**config.mk**
```make
export PLATFORM = asap7
export DESIGN_NAME = derotate_seq
export DESIGN_NICKNAME = d
export VERILOG_FILES = /design/src/rtl/derotate_seq.sv
export SDC_FILE = /design/constraint.sdc
export NUM_CORES = 1
export LEC_CHECK = 0
export ABC_AREA = 1
export BUFFER_PORTS_ARGS = -buffer_cell BUFx2_ASAP7_75t_R
export CAP_MARGIN = 15
export CORE_MARGIN = 2
export CORE_UTILIZATION = 45
export CORNER = TC
export CTS_CLUSTER_SIZE = 25
export DETAILED_ROUTE_END_ITERATION = 6
export HOLD_SLACK_MARGIN = 5.0
export PLACE_DENSITY = 0.67
export SKIP_CTS_REPAIR_TIMING = 1
export SLEW_MARGIN = 20
export SYNTH_ARGS = -nofsm -noshare
export SYNTH_HDL_FRONTEND = slang
export SYNTH_SLANG_ARGS = --single-unit
```
**constraint.sdc**
```tcl
# times in ps, capacitances in fF
create_clock -name i_clock -period 340 [get_ports i_clock]
set_clock_uncertainty 10 [all_clocks]
set_input_delay 68 -clock i_clock [delete_from_list [all_inputs] [get_ports i_clock]]
set_output_delay 68 -clock i_clock [all_outputs]
set_load 2 [all_outputs]
```
**src/rtl/derotate_seq.sv**
```systemverilog
// derotate_seq: sequential right-rotator. One log-shifter stage is evaluated
// per cycle, so every word takes exactly STAGES cycles from accept to result,
// independent of the rotate amount.
module derotate_seq #(
  parameter int DATA_WIDTH = 8,
  localparam int STAGES    = $clog2(DATA_WIDTH)
) (
  input  logic                  i_clock,
  input  logic                  i_reset,
  input  logic [DATA_WIDTH-1:0] i_data,
  input  logic [STAGES-1:0]     i_amt,
  input  logic                  i_valid,
  output logic                  o_ready,
  output logic [DATA_WIDTH-1:0] o_data,
  output logic                  o_valid,
  input  logic                  i_ready
);

  // Counter holds 0..STAGES so it never wraps while BUSY.
  localparam int KW = $clog2(STAGES + 1);

  typedef enum logic [1:0] {IDLE, BUSY, DONE} state_t;

  state_t                        state_q;
  logic [DATA_WIDTH-1:0]         work_q;
  logic [STAGES-1:0]             amt_q;
  logic [KW-1:0]                 k_q;
  logic [DATA_WIDTH-1:0]         data_q;
  logic                          valid_q;
  logic                          ready_q;

  logic [STAGES-1:0][DATA_WIDTH-1:0] stage_rot;
  logic [DATA_WIDTH-1:0]             work_d;
  logic                              last_stage;

  // Fixed-distance rotate for each stage: rotate right by 2^s, width-exact.
  for (genvar s = 0; s < STAGES; s++) begin : g_rot
    localparam int SH = 1 << s;
    assign stage_rot[s] = {work_q[SH-1:0], work_q[DATA_WIDTH-1:SH]};
  end

  // Select the current stage's rotate when its amount bit is set.
  always_comb begin
    work_d = work_q;
    for (int s = 0; s < STAGES; s++) begin
      if (k_q == KW'(s) && amt_q[s]) work_d = stage_rot[s];
    end
  end

  assign last_stage = (k_q == KW'(STAGES - 1));

  // Control FSM with registered handshake outputs and datapath registers.
  always_ff @(posedge i_clock) begin
    if (i_reset) begin
      state_q <= IDLE;
      work_q  <= '0;
      amt_q   <= '0;
      k_q     <= '0;
      data_q  <= '0;
      valid_q <= 1'b0;
      ready_q <= 1'b1;
    end else begin
      case (state_q)
        IDLE: begin
          if (i_valid && ready_q) begin
            work_q  <= i_data;
            amt_q   <= i_amt;
            k_q     <= '0;
            ready_q <= 1'b0;
            state_q <= BUSY;
          end
        end
        BUSY: begin
          work_q <= work_d;
          k_q    <= k_q + KW'(1);
          if (last_stage) begin
            data_q  <= work_d;
            valid_q <= 1'b1;
            state_q <= DONE;
          end
        end
        DONE: begin
          // Result held until the consumer takes it.
          if (i_ready) begin
            valid_q <= 1'b0;
            ready_q <= 1'b1;
            state_q <= IDLE;
          end
        end
        default: begin
          valid_q <= 1'b0;
          ready_q <= 1'b1;
          state_q <= IDLE;
        end
      endcase
    end
  end

  assign o_ready = ready_q;
  assign o_valid = valid_q;
  assign o_data  = data_q;

endmodule
```
### Word level (Yosys, flattened, before mapping)

Cells that the tools add are included.

| storage, ports and cells | value |
|---|---|
| flip-flop bits (word level) | 25 |
| input port bits | 15 |
| output and inout bits | 10 |
| logic and storage cells | 47 |

| operators by class | value |
|---|---|
| add/sub/neg operators | 1 |
| equal/unequal tests | 7 |
| multiplexer cells | 17 |
| bitwise logic cells | 2 |
| reductions and logical operators | 13 |

Operator list:

| operator | number |
|---|---|
| two-way mux 8 bit | 4 |
| case mux 8 bit (2 select lines) | 1 |
| AND reduction 3 bit | 3 |
| two-way mux 2 bit | 4 |
| inequality test 2 bit, second input constant | 3 |
| case mux 1 bit (3 select lines) | 2 |
| case mux 2 bit (3 select lines) | 1 |
| AND reduction 2 bit | 3 |
| equality test 2 x 1 -> 1 bit, second input constant | 2 |
| equality test 2 bit, second input constant | 2 |
| logical AND 1 bit | 4 |
| zero test 2 bit | 2 |
| two-way mux 1 bit | 4 |
| case mux 2 bit (2 select lines) | 1 |
| adder 2 x 1 -> 2 bit, second input constant | 1 |
| NOT 1 bit | 2 |
| nonzero test 2 bit | 1 |

### Logic depth before layout (Yosys ltp)

Gate-level depths: netlist (run 1).

| logic depth | value |
|---|---|
| depth in word-level cells | 6 |
| gate-level depth with buffers | 8 |
| mapped depth without buffers | 8 |

### Worst setup path after synthesis (run 1)

OpenSTA, ideal clock, no wires.

| timing path | value |
|---|---|
| path type | flip-flop to flip-flop |
| from | reg k_q[1] |
| to | reg work_q[3] |
| setup time | 21.5 ps |
| data arrival time | 220.8 ps |
| data required time | 308.5 ps |
| slack | 87.8 ps |
| stages on the path, launching flop included | 9 |
| path buffers | 1 |
| clock period less this slack | 252.2 ps |
| cells stage by stage | DFFHQNx1 -> NAND2x2 -> NOR2x2 -> BUFx12f -> NAND2x1 -> AOI21x1 -> OAI21x1 -> OAI21x1 -> AOI21x1 |

| between the ends | value |
|---|---|
| cells in the longest elaborated chain, start to end | 6 |
| elaborated cells between the ends (all ways) | 10 |
| classes of those cells | 2 x eq/ne; 4 x mux; 4 x reduce/logical |

RTL lines:

| item | line | RTL |
|---|---|---|
| start, declared | 27 | `logic [KW-1:0] k_q;` |
| start signal, assigned | 75 | `k_q <= k_q + KW'(1);` |
| zero test 2 bit | 46 | `if (k_q == KW'(s) && amt_q[s]) work_d = stage_rot[s];` |
| logical AND 1 bit | 46 |  |
| two-way mux 8 bit (2 in a row) | 46 |  |
| two-way mux 8 bit (*) | 46 |  |
| case mux 8 bit (2 select lines) (*) | 63 | `case (state_q)` |
| end signal, assigned | 66 | `work_q <= i_data;` |
| end signal, assigned | 74 | `work_q <= work_d;` |
| end, declared | 25 | `logic [DATA_WIDTH-1:0] work_q;` |

Mark *: on every way between the ends. The rest lies on a longest branch, timed or not.
A chain may end at the register's enable or synchronous reset.

### Worst setup path in the final report (run 1)

| timing path | value |
|---|---|
| from | reg k_q[1] |
| to | reg work_q[6] |

The elaborated chain is that of the path after synthesis.

==> results of run 1 <==
-- critical path: cells and delay by family (launching register included) --
| family | cells | cell delay [ps] |
|---|---|---|
| flops | 1 | 90 |
| compound gates | 4 | 68 |
| buf+inv | 2 | 58 |
| simple gates | 1 | 40 |
-- registers in the layout, summed over array words and instances, names as in the netlist --
| signal | cells |
|---|---|
| state_q | 2 |
| o_valid | 1 |
| o_data | 8 |
| o_ready | 1 |
| work_q | 8 |
| k_q | 2 |
| amt_q | 3 |
-- cell usage in the layout, fill, tap and decap left out --
master                instances
INVx1_ASAP7_75t_R            25
OA21x2_ASAP7_75t_R           24
AND2x4_ASAP7_75t_R            2
OA211x2_ASAP7_75t_R           3
NAND2x1_ASAP7_75t_R          22
AND2x2_ASAP7_75t_R            4
BUFx2_ASAP7_75t_R            27
OAI21x1_ASAP7_75t_R          20
AOI21x1_ASAP7_75t_R          21
AND3x2_ASAP7_75t_R            1
OR3x1_ASAP7_75t_R             1
NAND2x2_ASAP7_75t_R           2
AND3x1_ASAP7_75t_R            1
NOR2x1_ASAP7_75t_R            6
AO21x1_ASAP7_75t_R           18
INVx4_ASAP7_75t_R             1
NOR2x2_ASAP7_75t_R            3
INVx2_ASAP7_75t_R             5
DFFHQNx1_ASAP7_75t_R         25
BUFx10_ASAP7_75t_R            1
INVx6_ASAP7_75t_R             1
BUFx3_ASAP7_75t_R             2
-- kinds of logic (layout without fill, tap and decap cells) --
kind of cell,after synthesis,after routing
AOI/OAI and AO/OA,86,86
buffers and inverters,40,62
DFF,25,25
and+or+nand+nor,42,42
-- area by class of cell --
cell class / count / area [um2] / area share, %
multi-input combinational: 128 / 13.3 / 51.1
timing repair buffer: 26 / 1.92 / 7.42
inverter: 32 / 1.59 / 6.13
sequential: 25 / 7.29 / 28.1
tap: 50 / 1.46 / 5.62
clock buffer: 4 / 0.423 / 1.63
-- synth_stat cells, drive strengths merged --
cell type,instances
INV,32
DFFHQN,25
NAND2,24
OA21,24
AOI21,21
OAI21,20
AO21,18
NOR2,9
BUF,8
AND2,6
OA211,3
AND3,2
OR3,1
-- how the worst max path moves through the flow --
| stage | startpoint | endpoint | cells past startpoint |
|---|---|---|---|
| 6_report | k_q[1]$_SDFFE_PP0P_ | work_q[6]$_SDFFE_PP0P_ | 7 |
| 5_1_grt | k_q[1]$_SDFFE_PP0P_ | work_q[4]$_SDFFE_PP0P_ | 7 |
| 4_1_cts | k_q[1]$_SDFFE_PP0P_ | work_q[6]$_SDFFE_PP0P_ | 7 |
| 3_5_place_dp | k_q[1]$_SDFFE_PP0P_ | work_q[6]$_SDFFE_PP0P_ | 7 |
| 3_3_place_gp | k_q[1]$_SDFFE_PP0P_ | work_q[3]$_SDFFE_PP0P_ | 7 |
| 2_1_floorplan | k_q[1]$_SDFFE_PP0P_ | work_q[3]$_SDFFE_PP0P_ | 8 |
-- routing by layer --
metal  part of all wire, %  vias to the layer above  global-route usage [%]
M2                      37                      862                    8.89
M6                       0                        0                       0
M4                     4.9                       24                    1.33
M1                       -                      674                       -
M7                       0                        -                       0
M3                      53                       65                    10.1
M5                     5.1                        0                    1.67
-- power by group --
group | switching [mW] | total, mW | leakage, nW | internal [mW]
Combinational | 0.0368 | 0.0635 | 17.6 | 0.0267
Clock | 0.0273 | 0.0488 | 0.512 | 0.0215
Sequential | 0.00795 | 0.103 | 5.57 | 0.0950
==> results by stage, run 1 <==
Status:
- The flow ran to the end, and the final reports show no timing, DRC or antenna violations.

Hold path:
- The path with the worst hold slack has its endpoint at amt_q[1]$_SDFFE_PP0P_.
- The worst hold path begins at i_amt[1].
- Counting instances, the worst hold path has a depth of 2.
- The class of the most critical hold timing path is primary input to flip-flop.

Yosys:
- When the netlist entered floorplanning its net count stood at 208.
- The cell area that synthesis handed to floorplanning was 23.0 um2.
- The synthesized netlist devotes 39.8% of its cell area to compound gates.
- By area the synthesized netlist is led by DFFHQNx1_ASAP7_75t_R 32%, AOI21x1_ASAP7_75t_R 11%, OA21x2_ASAP7_75t_R 11%.
- The area share of and/or/nand/nor cells after synthesis is 17.8%.
- The share of the yosys chip area belonging to registers is 31.7%.
- The synthesized design spends more area on one cell type than any other, namely DFFHQNx1_ASAP7_75t_R.
- The share of the synthesized netlist area taken by xor and xnor gates is 0%.
- The synthesized netlist contains 23 unique library cells.
- The post-synthesis adder-cell area fraction is 0%.
- The largest family of logic cells by synthesized area is compound AO/OA/AOI/OAI gates.
- The total number of yosys warnings is 1.
- Synthesis handed over a netlist of 193 instances.
- The portion of synthesized cell area occupied by the leading cell type is 31.7%.
- After synthesis the netlist holds a flip-flop and latch count of 25.
- After synthesis, the mean cell area works out to 0.119 um2.

STA:
- The time the final worst path needs with I/O delays and setup is 282 ps.
- The worst hold slack across all endpoints is 30.8 ps.
- Timing would allow up to 3.54 GHz.
- Setup violations remaining at the end of the flow were counted as 0.
- The setup TNS is 0 ps.
- Measured against its own limit, the worst slew margin works out to 72.2%.
- Setup repair after global routing left no endpoint under its margin.
- The final hold violation count is 0.
- In the finished design, the share of the clock period the worst path needs comes to 83.0%.
- The number of max-slew violations in the final report was 0.
- Setup slack closes at 57.8 ps.
- At the pin with the least slew margin, the transition time is 88.8 ps.

Global route:
- Entering global routing, the biggest net connects 17 pins.
- The first-pass GRT wire length is 754 um.
- The final global-route overflow total is 0.
- The number of global-route vias before repair was 1611.
- In the global route stage, overall resource usage came out at 4.59%.

Floorplanning:
- The initial cell density of the core is 48.2%.
- 25 I/O pins were placed.
- The floorplan step defined a die boundary enclosing 124 um2.
- In this run the standard cell core region covers 47.7 um2.
- The die width is 11.1 um.
- From bottom edge to top edge, the die measures 11.1 um.
- The number of placement rows is 25.

Placement:
- Timing analysis after detailed placement gives a worst setup slack of 64.6 ps.
- After detailed placement, the design holds a cell count of 261.
- Port buffering added 24 buffers.
- The instance area after placement is 25.5 um2.
- The congestion estimate from routability-driven global placement came to 0.537.
- The half-perimeter wire length after detailed placement is 375 um.

Drt:
- The routed design has 451 um of wire.
- Summed over all nets, wire length on M3 after detailed routing comes to 238 um.
- The via count is 1625.
- The M4 layer wire length in the routed design is 22 um.
- Once detail routing completed, the nets flagged for antenna violations numbered 0.
- The count of unresolved DRC violations after routing is 0.
- The number of optimization iterations in the first detailed-route pass is 3.
- The number of violations reported at the end of detailed-routing iteration 0 is 26.
- After detailed routing, the average wire length per cell comes to 1.70 um.
- The wire length on M2 is 167 um.
- Dividing the detail-routed via count by the number of cells gives 6.13.

Pwr:
- The power density normalized to cell area is 8300 nW/um2.
- The total power after layout is 215 uW.
- In this run the static leakage power is 23.7 nW.
- The peak supply drop is 2240 uV.

Setup path:
- The setup path with the least slack is of type flip-flop to flip-flop.
- The maximum fanout along the worst path is 13.
- STA classifies the critical path startpoint as a flip-flop.
- The endpoint identified for the worst register-to-register timing path is work_q[6]$_SDFFE_PP0P_.
- The critical register-to-register path startpoint is k_q[1]$_SDFFE_PP0P_.
- Setup slack on the worst reg-to-reg path comes out at 58 ps.
- On the critical path, the stage with the largest delay is an instance of DFFHQNx1_ASAP7_75t_R.
- Among the stages of the critical path, the cell type that occurs most often is OAI21x1_ASAP7_75t_R.
- Counting cells, the worst reg-to-reg path comes to 7.
- The largest stage delay on the critical path is 90 ps.
- For the worst setup path, the data arrival time is 309 ps.
- STA puts the critical path data required time at 366 ps.
- Walking the worst path, the cells encountered are INVx2, AND3x2, INVx1, OAI21x1, OAI21x1, OAI21x1, AOI21x1.
- The kind of end point of the critical path is a flip-flop.

Clock tree:
- The clock passes through at most 2 buffers.
- The TritonCTS clock tree is built.
- Clock-pin slew was measured on the worst setup and hold paths at 45 ps.
- The total CTS buffers is 3.
- The sink count of the clock tree is 25.
- The number of H-tree levels is 1.
- The later pin in the worst-skew pair is clocked with a latency of 51 ps.
- The cell chosen for the clock root is BUFx2_ASAP7_75t_R.

Layout:
- The post-route non-filler standard cell count is 265.
- The count of inserted antenna diode cells is 0.
- After filler insertion, the fill cell instance count of the layout stands at 279.
- The area overhead of the layout relative to synthesis is 12.8%.
- The fraction of final layout cells sized beyond drive strength 1 is 35.3%.
- Measured on the finished design, the core utilization comes to 54.3%.
- The net count reported at finish is 231.
- The final cell area excluding filler cells is 25.9 um2.

Run:
- The tool flagged a number of max-cap violations equal to 0.
No activity file was read; power rests on OpenSTA's default activity.
==> run 2: changes to the inputs <==
Clock period 340 ps to 285 ps, I/O delays scaled along.
==> results by stage, run 2 (synthesis results as in run 1) <==
Clock tree:
- The number of H-tree levels is 1 (unchanged).
- The deepest clock path buffer count is 2 (unchanged).
- The clock-pin transition on the worst setup and hold timing paths is 51 ps (+5 ps).
- The sink count of the clock tree is 25 (unchanged).
- The cell chosen for the clock root is BUFx2_ASAP7_75t_R.
- The total CTS buffers is 3 (unchanged).
- The clock latency of the later-clocked register in the worst-skew pair is 54 ps (+3 ps).
- TritonCTS built the clock tree.

Setup path:
- The critical path required time is 312 ps (-54 ps).
- The maximum fanout along the worst path is 12 (-1).
- Among cell families on the critical path, the largest total delay comes from flip-flops.
- The slowest stage of the critical path belongs to the cell DFFHQNx1_ASAP7_75t_R.
- The critical register-to-register path endpoint is o_data[1]$_SDFFE_PP0P_.
- The largest stage delay on the critical path is 92 ps (+2 ps).
- The data arrival time of the critical path is 297 ps (-11 ps).
- STA classifies the critical path endpoint as a flip-flop.
- Walking the worst path, the cells encountered are INVx2, AND3x2, BUFx3, AO21x1, AOI21x1, NAND2x1, AOI21x1.
- The setup path with the least slack is of type flip-flop to flip-flop.
- The dominant cell type by count on the critical path is AOI21x1_ASAP7_75t_R.
- The worst-case reg-to-reg path depth is 7 (unchanged).
- The endpoint of the most critical setup path is o_data[1]$_SDFFE_PP0P_.
- The critical path launch point is k_q[1]$_SDFFE_PP0P_.
- The worst register-to-register path begins at k_q[1]$_SDFFE_PP0P_.
- The buffer and inverter count on the worst path is 2 (unchanged).
- The internal reg-to-reg setup slack was 15 ps (-43 ps).
- STA classifies the critical path startpoint as a flip-flop.
- The path length in cells of the critical path is 7 (unchanged).

STA:
- The time the final worst path needs with I/O delays and setup is 270 ps (-12.2 ps).
- The final hold violation count is 0 (unchanged).
- The upper clock frequency limit was 3.70 GHz (+4.5%).
- The number of max-slew violations in the final report is 0 (unchanged).
- The setup TNS is 0 ps (unchanged).
- The post-route clock period utilization came to 94.7% (+12 points).
- Setup repair after global routing left no endpoint under its margin.
- The final setup violation count is 0 (unchanged).
- The worst slew margin relative to its limit is 76.0% (+3.7 points).
- The slew at the pin closest to its max-slew limit is 76.9 ps (-11.9 ps).

Floorplanning:
- The count of boundary I/O pins is 25 (unchanged).
- The total die area was 124 um2 (unchanged).
- The die width was 11.1 um (unchanged).
- The number of placement rows is 25 (unchanged).
- The standard cell core area is 47.7 um2 (unchanged).
- The overall die height was 11.1 um (unchanged).
- The initial cell density of the core is 48.2% (unchanged).

Layout:
- In the layout the commonest cells are 27 x BUFx2_ASAP7_75t_R, 25 x INVx1_ASAP7_75t_R, 25 x DFFHQNx1_ASAP7_75t_R.
- The fraction of final layout cells sized beyond drive strength 1 is 36.5% (+1.2 points).
- The most common cell after layout, fill and taps aside is BUFx2_ASAP7_75t_R.
- The count of fill cells added during filler insertion is 261 (-6.5%).
- The net count reported at finish is 235 (+1.7%).
- The area growth from synthesis to layout is 13.9%.
- The final cell area excluding filler cells came to 26.2 um2 (+1.0%).
- The count of inserted antenna diode cells is 0 (unchanged).

Status:
- The flow ran to the end, and the final reports show no timing, DRC or antenna violations.

Drt:
- The wire length after detailed routing is 457 um (+1.3%).
- The number of vias per cell is 6.21 (+1.3%).
- The number of violations reported at the end of detailed-routing iteration 0 is 44 (+69%).
- The average wire per cell in the routed design was 1.70 um (-0.18%).
- The number of optimization iterations in the first detailed-route pass is 2 (-1).
- The count of antenna-violating nets left after detailed routing is 0 (unchanged).
- The count of unresolved DRC violations after routing is 0 (unchanged).
- The via count is 1671 (+2.8%).

Pwr:
- The peak supply drop is 2490 uV (+11%).
- The reported leakage power was 24.2 nW (+2.3%).
- The power density normalized to cell area came to 9540 nW/um2 (+15%).

Global route:
- The first-pass GRT wire length is 729 um (-3.3%).
- The maximum number of pins on one net before global-route repair is 17 (unchanged).
- The combined global-route utilization of all metal layers is 4.56% (-0.027 points).
- The number of global-route vias before repair is 1563 (-3.0%).
- The final global-route overflow total is 0 (unchanged).

Placement:
- The instance area after placement is 25.9 um2 (+1.4%).
- The number of port buffers is 24 (unchanged).
- The placer congestion estimate came to 0.530 (-1.5%).
- The half-perimeter wire length after detailed placement is 381 um (+1.6%).

Hold path:
- The worst hold path belongs to the class primary input to flip-flop.
- The number of cells on the worst hold path is 2 (unchanged).

Run:
- The number of max-cap violations is 0 (unchanged).
## run 2: cell types whose count changed in the layout (fill, tap and decap cells not counted), sizes merged
| cell | change |
|---|---|
| INV | +1 |
| BUF | +3 |
## run 2: worst min path at each step
| stage | startpoint | to | slack (ps) |
|---|---|---|---|
| 3_5_place_dp | o_ready$_SDFFE_PP1P_ | o_ready$_SDFFE_PP1P_ | 57 |
| 6_report | i_amt[1] | amt_q[1]$_SDFFE_PP0P_ | 17 |
| 2_1_floorplan | o_data[0]$_SDFFE_PP0P_ | o_data[0]$_SDFFE_PP0P_ | 55 |
| 3_3_place_gp | o_data[7]$_SDFFE_PP0P_ | o_data[7]$_SDFFE_PP0P_ | 56 |
| 5_1_grt | i_amt[1] | amt_q[1]$_SDFFE_PP0P_ | 13 |
| 4_1_cts | i_amt[1] | amt_q[1]$_SDFFE_PP0P_ | 16 |
## run 2: metrics by stage
step | power (mW) | worst slack [ps] | instances | hold slack, ps | utilization, %
after global routing | 0.259 | 4.14 | 269 | 12.5 | 54.9
after detailed placement | 0.205 | 20.8 | 265 | 56.9 | 54.2
final | 0.250 | 15.0 | 269 | 16.9 | 54.9
after global placement | 0.204 | 29.0 | 265 | 56.4 | 54.2
after floorplan | 0.195 | 32.8 | 193 | 54.7 | -
after CTS | 0.251 | 15.5 | 269 | 15.7 | 54.9
## run 2: per-layer routing
metal / share of wire (%) / wire length, um / global-route usage [%]
M4: 7.4 / 34 / 1.33
M3: 49 / 226 / 9.30
M2: 36 / 166 / 9.33
M5: 6.6 / 30 / 2.10
M6: 0 / 0 / 0
M7: 0 / 0 / 0
## run 2: area by class of cell
cell class / count / area [um2] / share of cell area, %
Sequential cell: 25 / 7.29 / 27.8
Tap cell: 50 / 1.46 / 5.56
Clock inverter: 1 / 0.117 / 0.445
Inverter: 32 / 1.59 / 6.07
Clock buffer: 3 / 0.219 / 0.835
Multi-Input combinational cell: 128 / 13.3 / 50.6
Timing Repair Buffer: 30 / 2.27 / 8.68
## run 2: power breakdown
part | switching, mW | internal [mW]
clock network | 0.0364 | 0.0136
registers | 0.00840 | 0.113
logic | 0.0450 | 0.0331
total | 0.0898 | 0.160
==> run 3: changes to the inputs <==
Settings changed: ABC_AREA 1 to 0.
==> results by stage, run 3 <==
Layout:
- The count of fill cells added during filler insertion was 270 (+3.4%).
- The count of inserted antenna diode cells is 0 (unchanged).
- The area overhead of the layout relative to synthesis is 14.6%.
- The final cell area excluding filler cells is 25.5 um2 (-2.8%).
- The core occupancy in the finished layout came to 54.1% (-0.73 points).
- The most common cell after layout, fill and taps aside is BUFx2_ASAP7_75t_R.
- The fraction of final layout cells sized beyond drive strength 1 is 40.0% (+3.5 points).
- The net count reported at finish is 211 (-10%).
- In the layout the commonest cells are 28 x BUFx2_ASAP7_75t_R, 25 x DFFHQNx1_ASAP7_75t_R, 14 x INVx1_ASAP7_75t_R.
- The post-route non-filler standard cell count came to 245 (-8.9%).

Yosys:
- The dominant synthesized flop cell is DFFHQNx1_ASAP7_75t_R.
- The share of the yosys chip area belonging to registers was 32.8% (+1.1 points).
- In the post-synthesis netlist, the biggest area contributors are DFFHQNx1_ASAP7_75t_R 33%, OA21x2_ASAP7_75t_R 6.0%, AO221x1_ASAP7_75t_R 5.2%.
- The mean instance size in the synthesized netlist is 0.131 um2 (+9.7%).
- The register bit total from synthesis is 25 (unchanged).
- The most frequent cell after synthesis is DFFHQNx1_ASAP7_75t_R.
- The post-synth design cell area is 22.2 um2 (-3.4%).
- The count of different cell masters after synthesis is 30 (+30%).
- The commonest cells after synthesis are 25 x DFFHQNx1_ASAP7_75t_R, 14 x INVx1_ASAP7_75t_R, 13 x OA21x2_ASAP7_75t_R.
- The synthesized netlist net count is 185 (-11%).
- The total number of yosys warnings was 1 (unchanged).
- The leading area contributor after synthesis is DFFHQNx1_ASAP7_75t_R.
- The portion of synthesized cell area occupied by the leading cell type is 32.8% (+1.1 points).
- The cell count after synthesis is 170 (-12%).
- The async set or reset register ratio after synthesis is 0% (unchanged).

STA:
- The time the final worst path needs with I/O delays and setup is 259 ps (-11.5 ps).
- Setup repair after global routing left no endpoint under its margin.
- The final hold violation count is 0 (unchanged).
- The upper clock frequency limit is 3.87 GHz (+4.5%).
- The post-route clock period utilization came to 90.7% (-4.0 points).
- The slew at the pin closest to its max-slew limit came to 89.4 ps (+12.5 ps).
- The final setup violation count is 0 (unchanged).
- The worst slew margin relative to its limit came to 72.1% (-3.9 points).
- The setup TNS came to 0 ps (unchanged).
- The number of max-slew violations in the final report was 0 (unchanged).

Floorplanning:
- The standard cell core area is 47.0 um2 (-1.5%).
- The total die area is 122 um2 (-2.2%).
- The number of placement rows is 25 (unchanged).
- The count of boundary I/O pins is 25 (unchanged).
- The die width came to 11.0 um (-1.1%).
- The overall die height was 11.0 um (-1.1%).
- The initial cell density of the core was 47.3% (-0.90 points).

Hold path:
- In this run the most critical hold path is launched from i_ready.
- For hold timing, the worst endpoint is state_q[1]$_SDFFE_PP0P_.
- The number of cells on the worst hold path is 3 (+1).
- In this run the worst hold path is classified as primary input to flip-flop.

Pwr:
- The switching power was 79.0 uW (-12%).
- The reported leakage power is 22.0 nW (-9.3%).
- The total power after layout is 241 uW (-3.4%).
- The power density normalized to cell area is 9480 nW/um2 (-0.60%).
- The share of power burned in registers is 51.3% (+2.6 points).
- The peak supply drop is 2140 uV (-14%).
- The net switching share of the total power is 32.7% (-3.2 points).
- The clock network fraction of total power is 19.2% (-0.8 points).
- The internal power summed over all cells is 162 uW (+1.4%).
- The power share of the combinational group came to 29.5% (-1.8 points).

Setup path:
- On the critical path the largest part of the delay comes from compound AO/OA/AOI/OAI gates.
- The slowest stage of the critical path is the DFFHQNx1_ASAP7_75t_R cell.
- Traced cell by cell, the critical path runs through BUFx6f, OR3x1, OA22x2, AO221x1, AOI221x1.
- The worst setup path is of the flip-flop to flip-flop kind.
- The largest stage delay on the critical path is 80 ps (-11 ps).
- The internal reg-to-reg setup slack is 26 ps (+12 ps).
- The maximum fanout along the worst path is 13 (+1).
- The buffer and inverter count on the worst path is 1 (-1).
- The critical register-to-register path endpoint is work_q[2]$_SDFFE_PP0P_.
- The data arrival time of the critical path is 288 ps (-10 ps).
- The worst-case reg-to-reg path depth is 5 (-2).
- The critical path required time is 314 ps (+2 ps).
- The path length in cells of the critical path is 5 (-2).
- The kind of end point of the critical path is a flip-flop.
- The startpoint identified for the worst register-to-register timing path is k_q[0]$_SDFFE_PP0P_.
- STA classifies the critical path startpoint as a flip-flop.

Clock tree:
- The total CTS buffers is 3 (unchanged).
- The clock-pin transition on the worst setup and hold timing paths is 44 ps (-7 ps).
- TritonCTS built the clock tree.
- The number of H-tree levels was 1 (unchanged).
- The clock latency of the later-clocked register in the worst-skew pair is 51 ps (-3 ps).
- The sink count of the clock tree came to 25 (unchanged).
- The tree is rooted in a BUFx2_ASAP7_75t_R.
- The deepest clock path buffer count is 2 (unchanged).

Global route:
- The first-pass GRT wire length came to 754 um (+3.4%).
- The maximum number of pins on one net before global-route repair is 14 (-3).
- The number of global-route vias before repair is 1611 (+3.1%).
- The combined global-route utilization of all metal layers is 4.62% (+0.054 points).
- The final global-route overflow total is 0 (unchanged).

Drt:
- The number of optimization iterations in the first detailed-route pass was 4 (+2).
- The number of vias per cell was 6.94 (+12%).
- The count of antenna-violating nets left after detailed routing is 0 (unchanged).
- The average wire per cell in the routed design is 1.91 um (+13%).
- The count of unresolved DRC violations after routing is 0 (unchanged).
- The M4 layer wire length in the routed design is 38 um (+12%).
- The M3 wirelength from detailed routing is 221 um (-2.2%).
- The via count came to 1701 (+1.8%).
- The wire length on M2 is 187 um (+13%).
- The number of violations reported at the end of detailed-routing iteration 0 is 19 (-57%).
- The wire length after detailed routing came to 469 um (+2.6%).

Placement:
- The number of port buffers is 24 (unchanged).
- The placer congestion estimate is 0.534 (+0.83%).
- The placed cell count is 241 (-9.1%).
- The half-perimeter wire length after detailed placement was 361 um (-5.3%).
- The instance area after placement was 25.2 um2 (-2.7%).

Status:
- The run finished with clean final reports.

Run:
- The number of max-cap violations is 0 (unchanged).
[run 3: stage by stage]
stage	worst slack [ps]	hold slack, ps
floorplan	35.6	40.6
global placement	34.3	42.2
detailed placement	31.7	42.4
CTS	28.0	14.9
global route	18.6	14.6
finish	26.5	14.9
[run 3: worst max-delay path by stage]
stage	startpoint	endpoint
final	k_q[0]$_SDFFE_PP0P_	work_q[2]$_SDFFE_PP0P_
after global routing	k_q[0]$_SDFFE_PP0P_	work_q[2]$_SDFFE_PP0P_
after CTS	k_q[0]$_SDFFE_PP0P_	work_q[0]$_SDFFE_PP0P_
after detailed placement	k_q[0]$_SDFFE_PP0P_	o_data[0]$_SDFFE_PP0P_
after global placement	k_q[0]$_SDFFE_PP0P_	o_data[2]$_SDFFE_PP0P_
after floorplan	k_q[0]$_SDFFE_PP0P_	o_data[1]$_SDFFE_PP0P_
[run 3: layout make-up]
class	count	area [um2]	share of cell area (%)
clock buffers	4	0.292	1.15
inverters	17	0.846	3.32
multi-input cells	119	13.2	52.0
flip-flops and latches	25	7.29	28.6
well taps	50	1.46	5.73
repair buffers	30	2.33	9.16
[run 3: logic make-up (layout without fill, tap and decap cells)]
kind of cell	count (synthesis)	count (layout)	share of synthesized area [%]
DFF	25	25	32.8
and+or+nand+nor	47	47	20.1
AOI/OAI and AO/OA	72	72	39.4
buffers and inverters	26	51	7.61
[run 3: power groups by stage]
stage                     clock (mW)  combinational [mW]  sequential [mW]
after global placement             0              0.0703            0.128
after floorplan                    0              0.0623            0.126
final                         0.0464              0.0712            0.124
after detailed placement           0              0.0708            0.129
after global routing          0.0499              0.0744            0.124
after CTS                     0.0471              0.0711            0.124
[run 3: layer usage]
| metal | vias to the layer above | part of all wire [%] | track usage, % |
|---|---|---|---|
| M1 | 679 | - | - |
| M2 | 904 | 40 | 10.6 |
| M3 | 96 | 47 | 8.90 |
| M4 | 22 | 8.1 | 1.17 |
| M5 | 0 | 4.7 | 1.74 |
| M6 | 0 | 0 | 0 |
| M7 | - | 0 | 0 |
[run 3: tightest hold or removal path, stage by stage]
cell and delay [ps]:
BUFx2_ASAP7_75t_R 14, OR3x1_ASAP7_75t_R 16, AOI21x1_ASAP7_75t_R 9
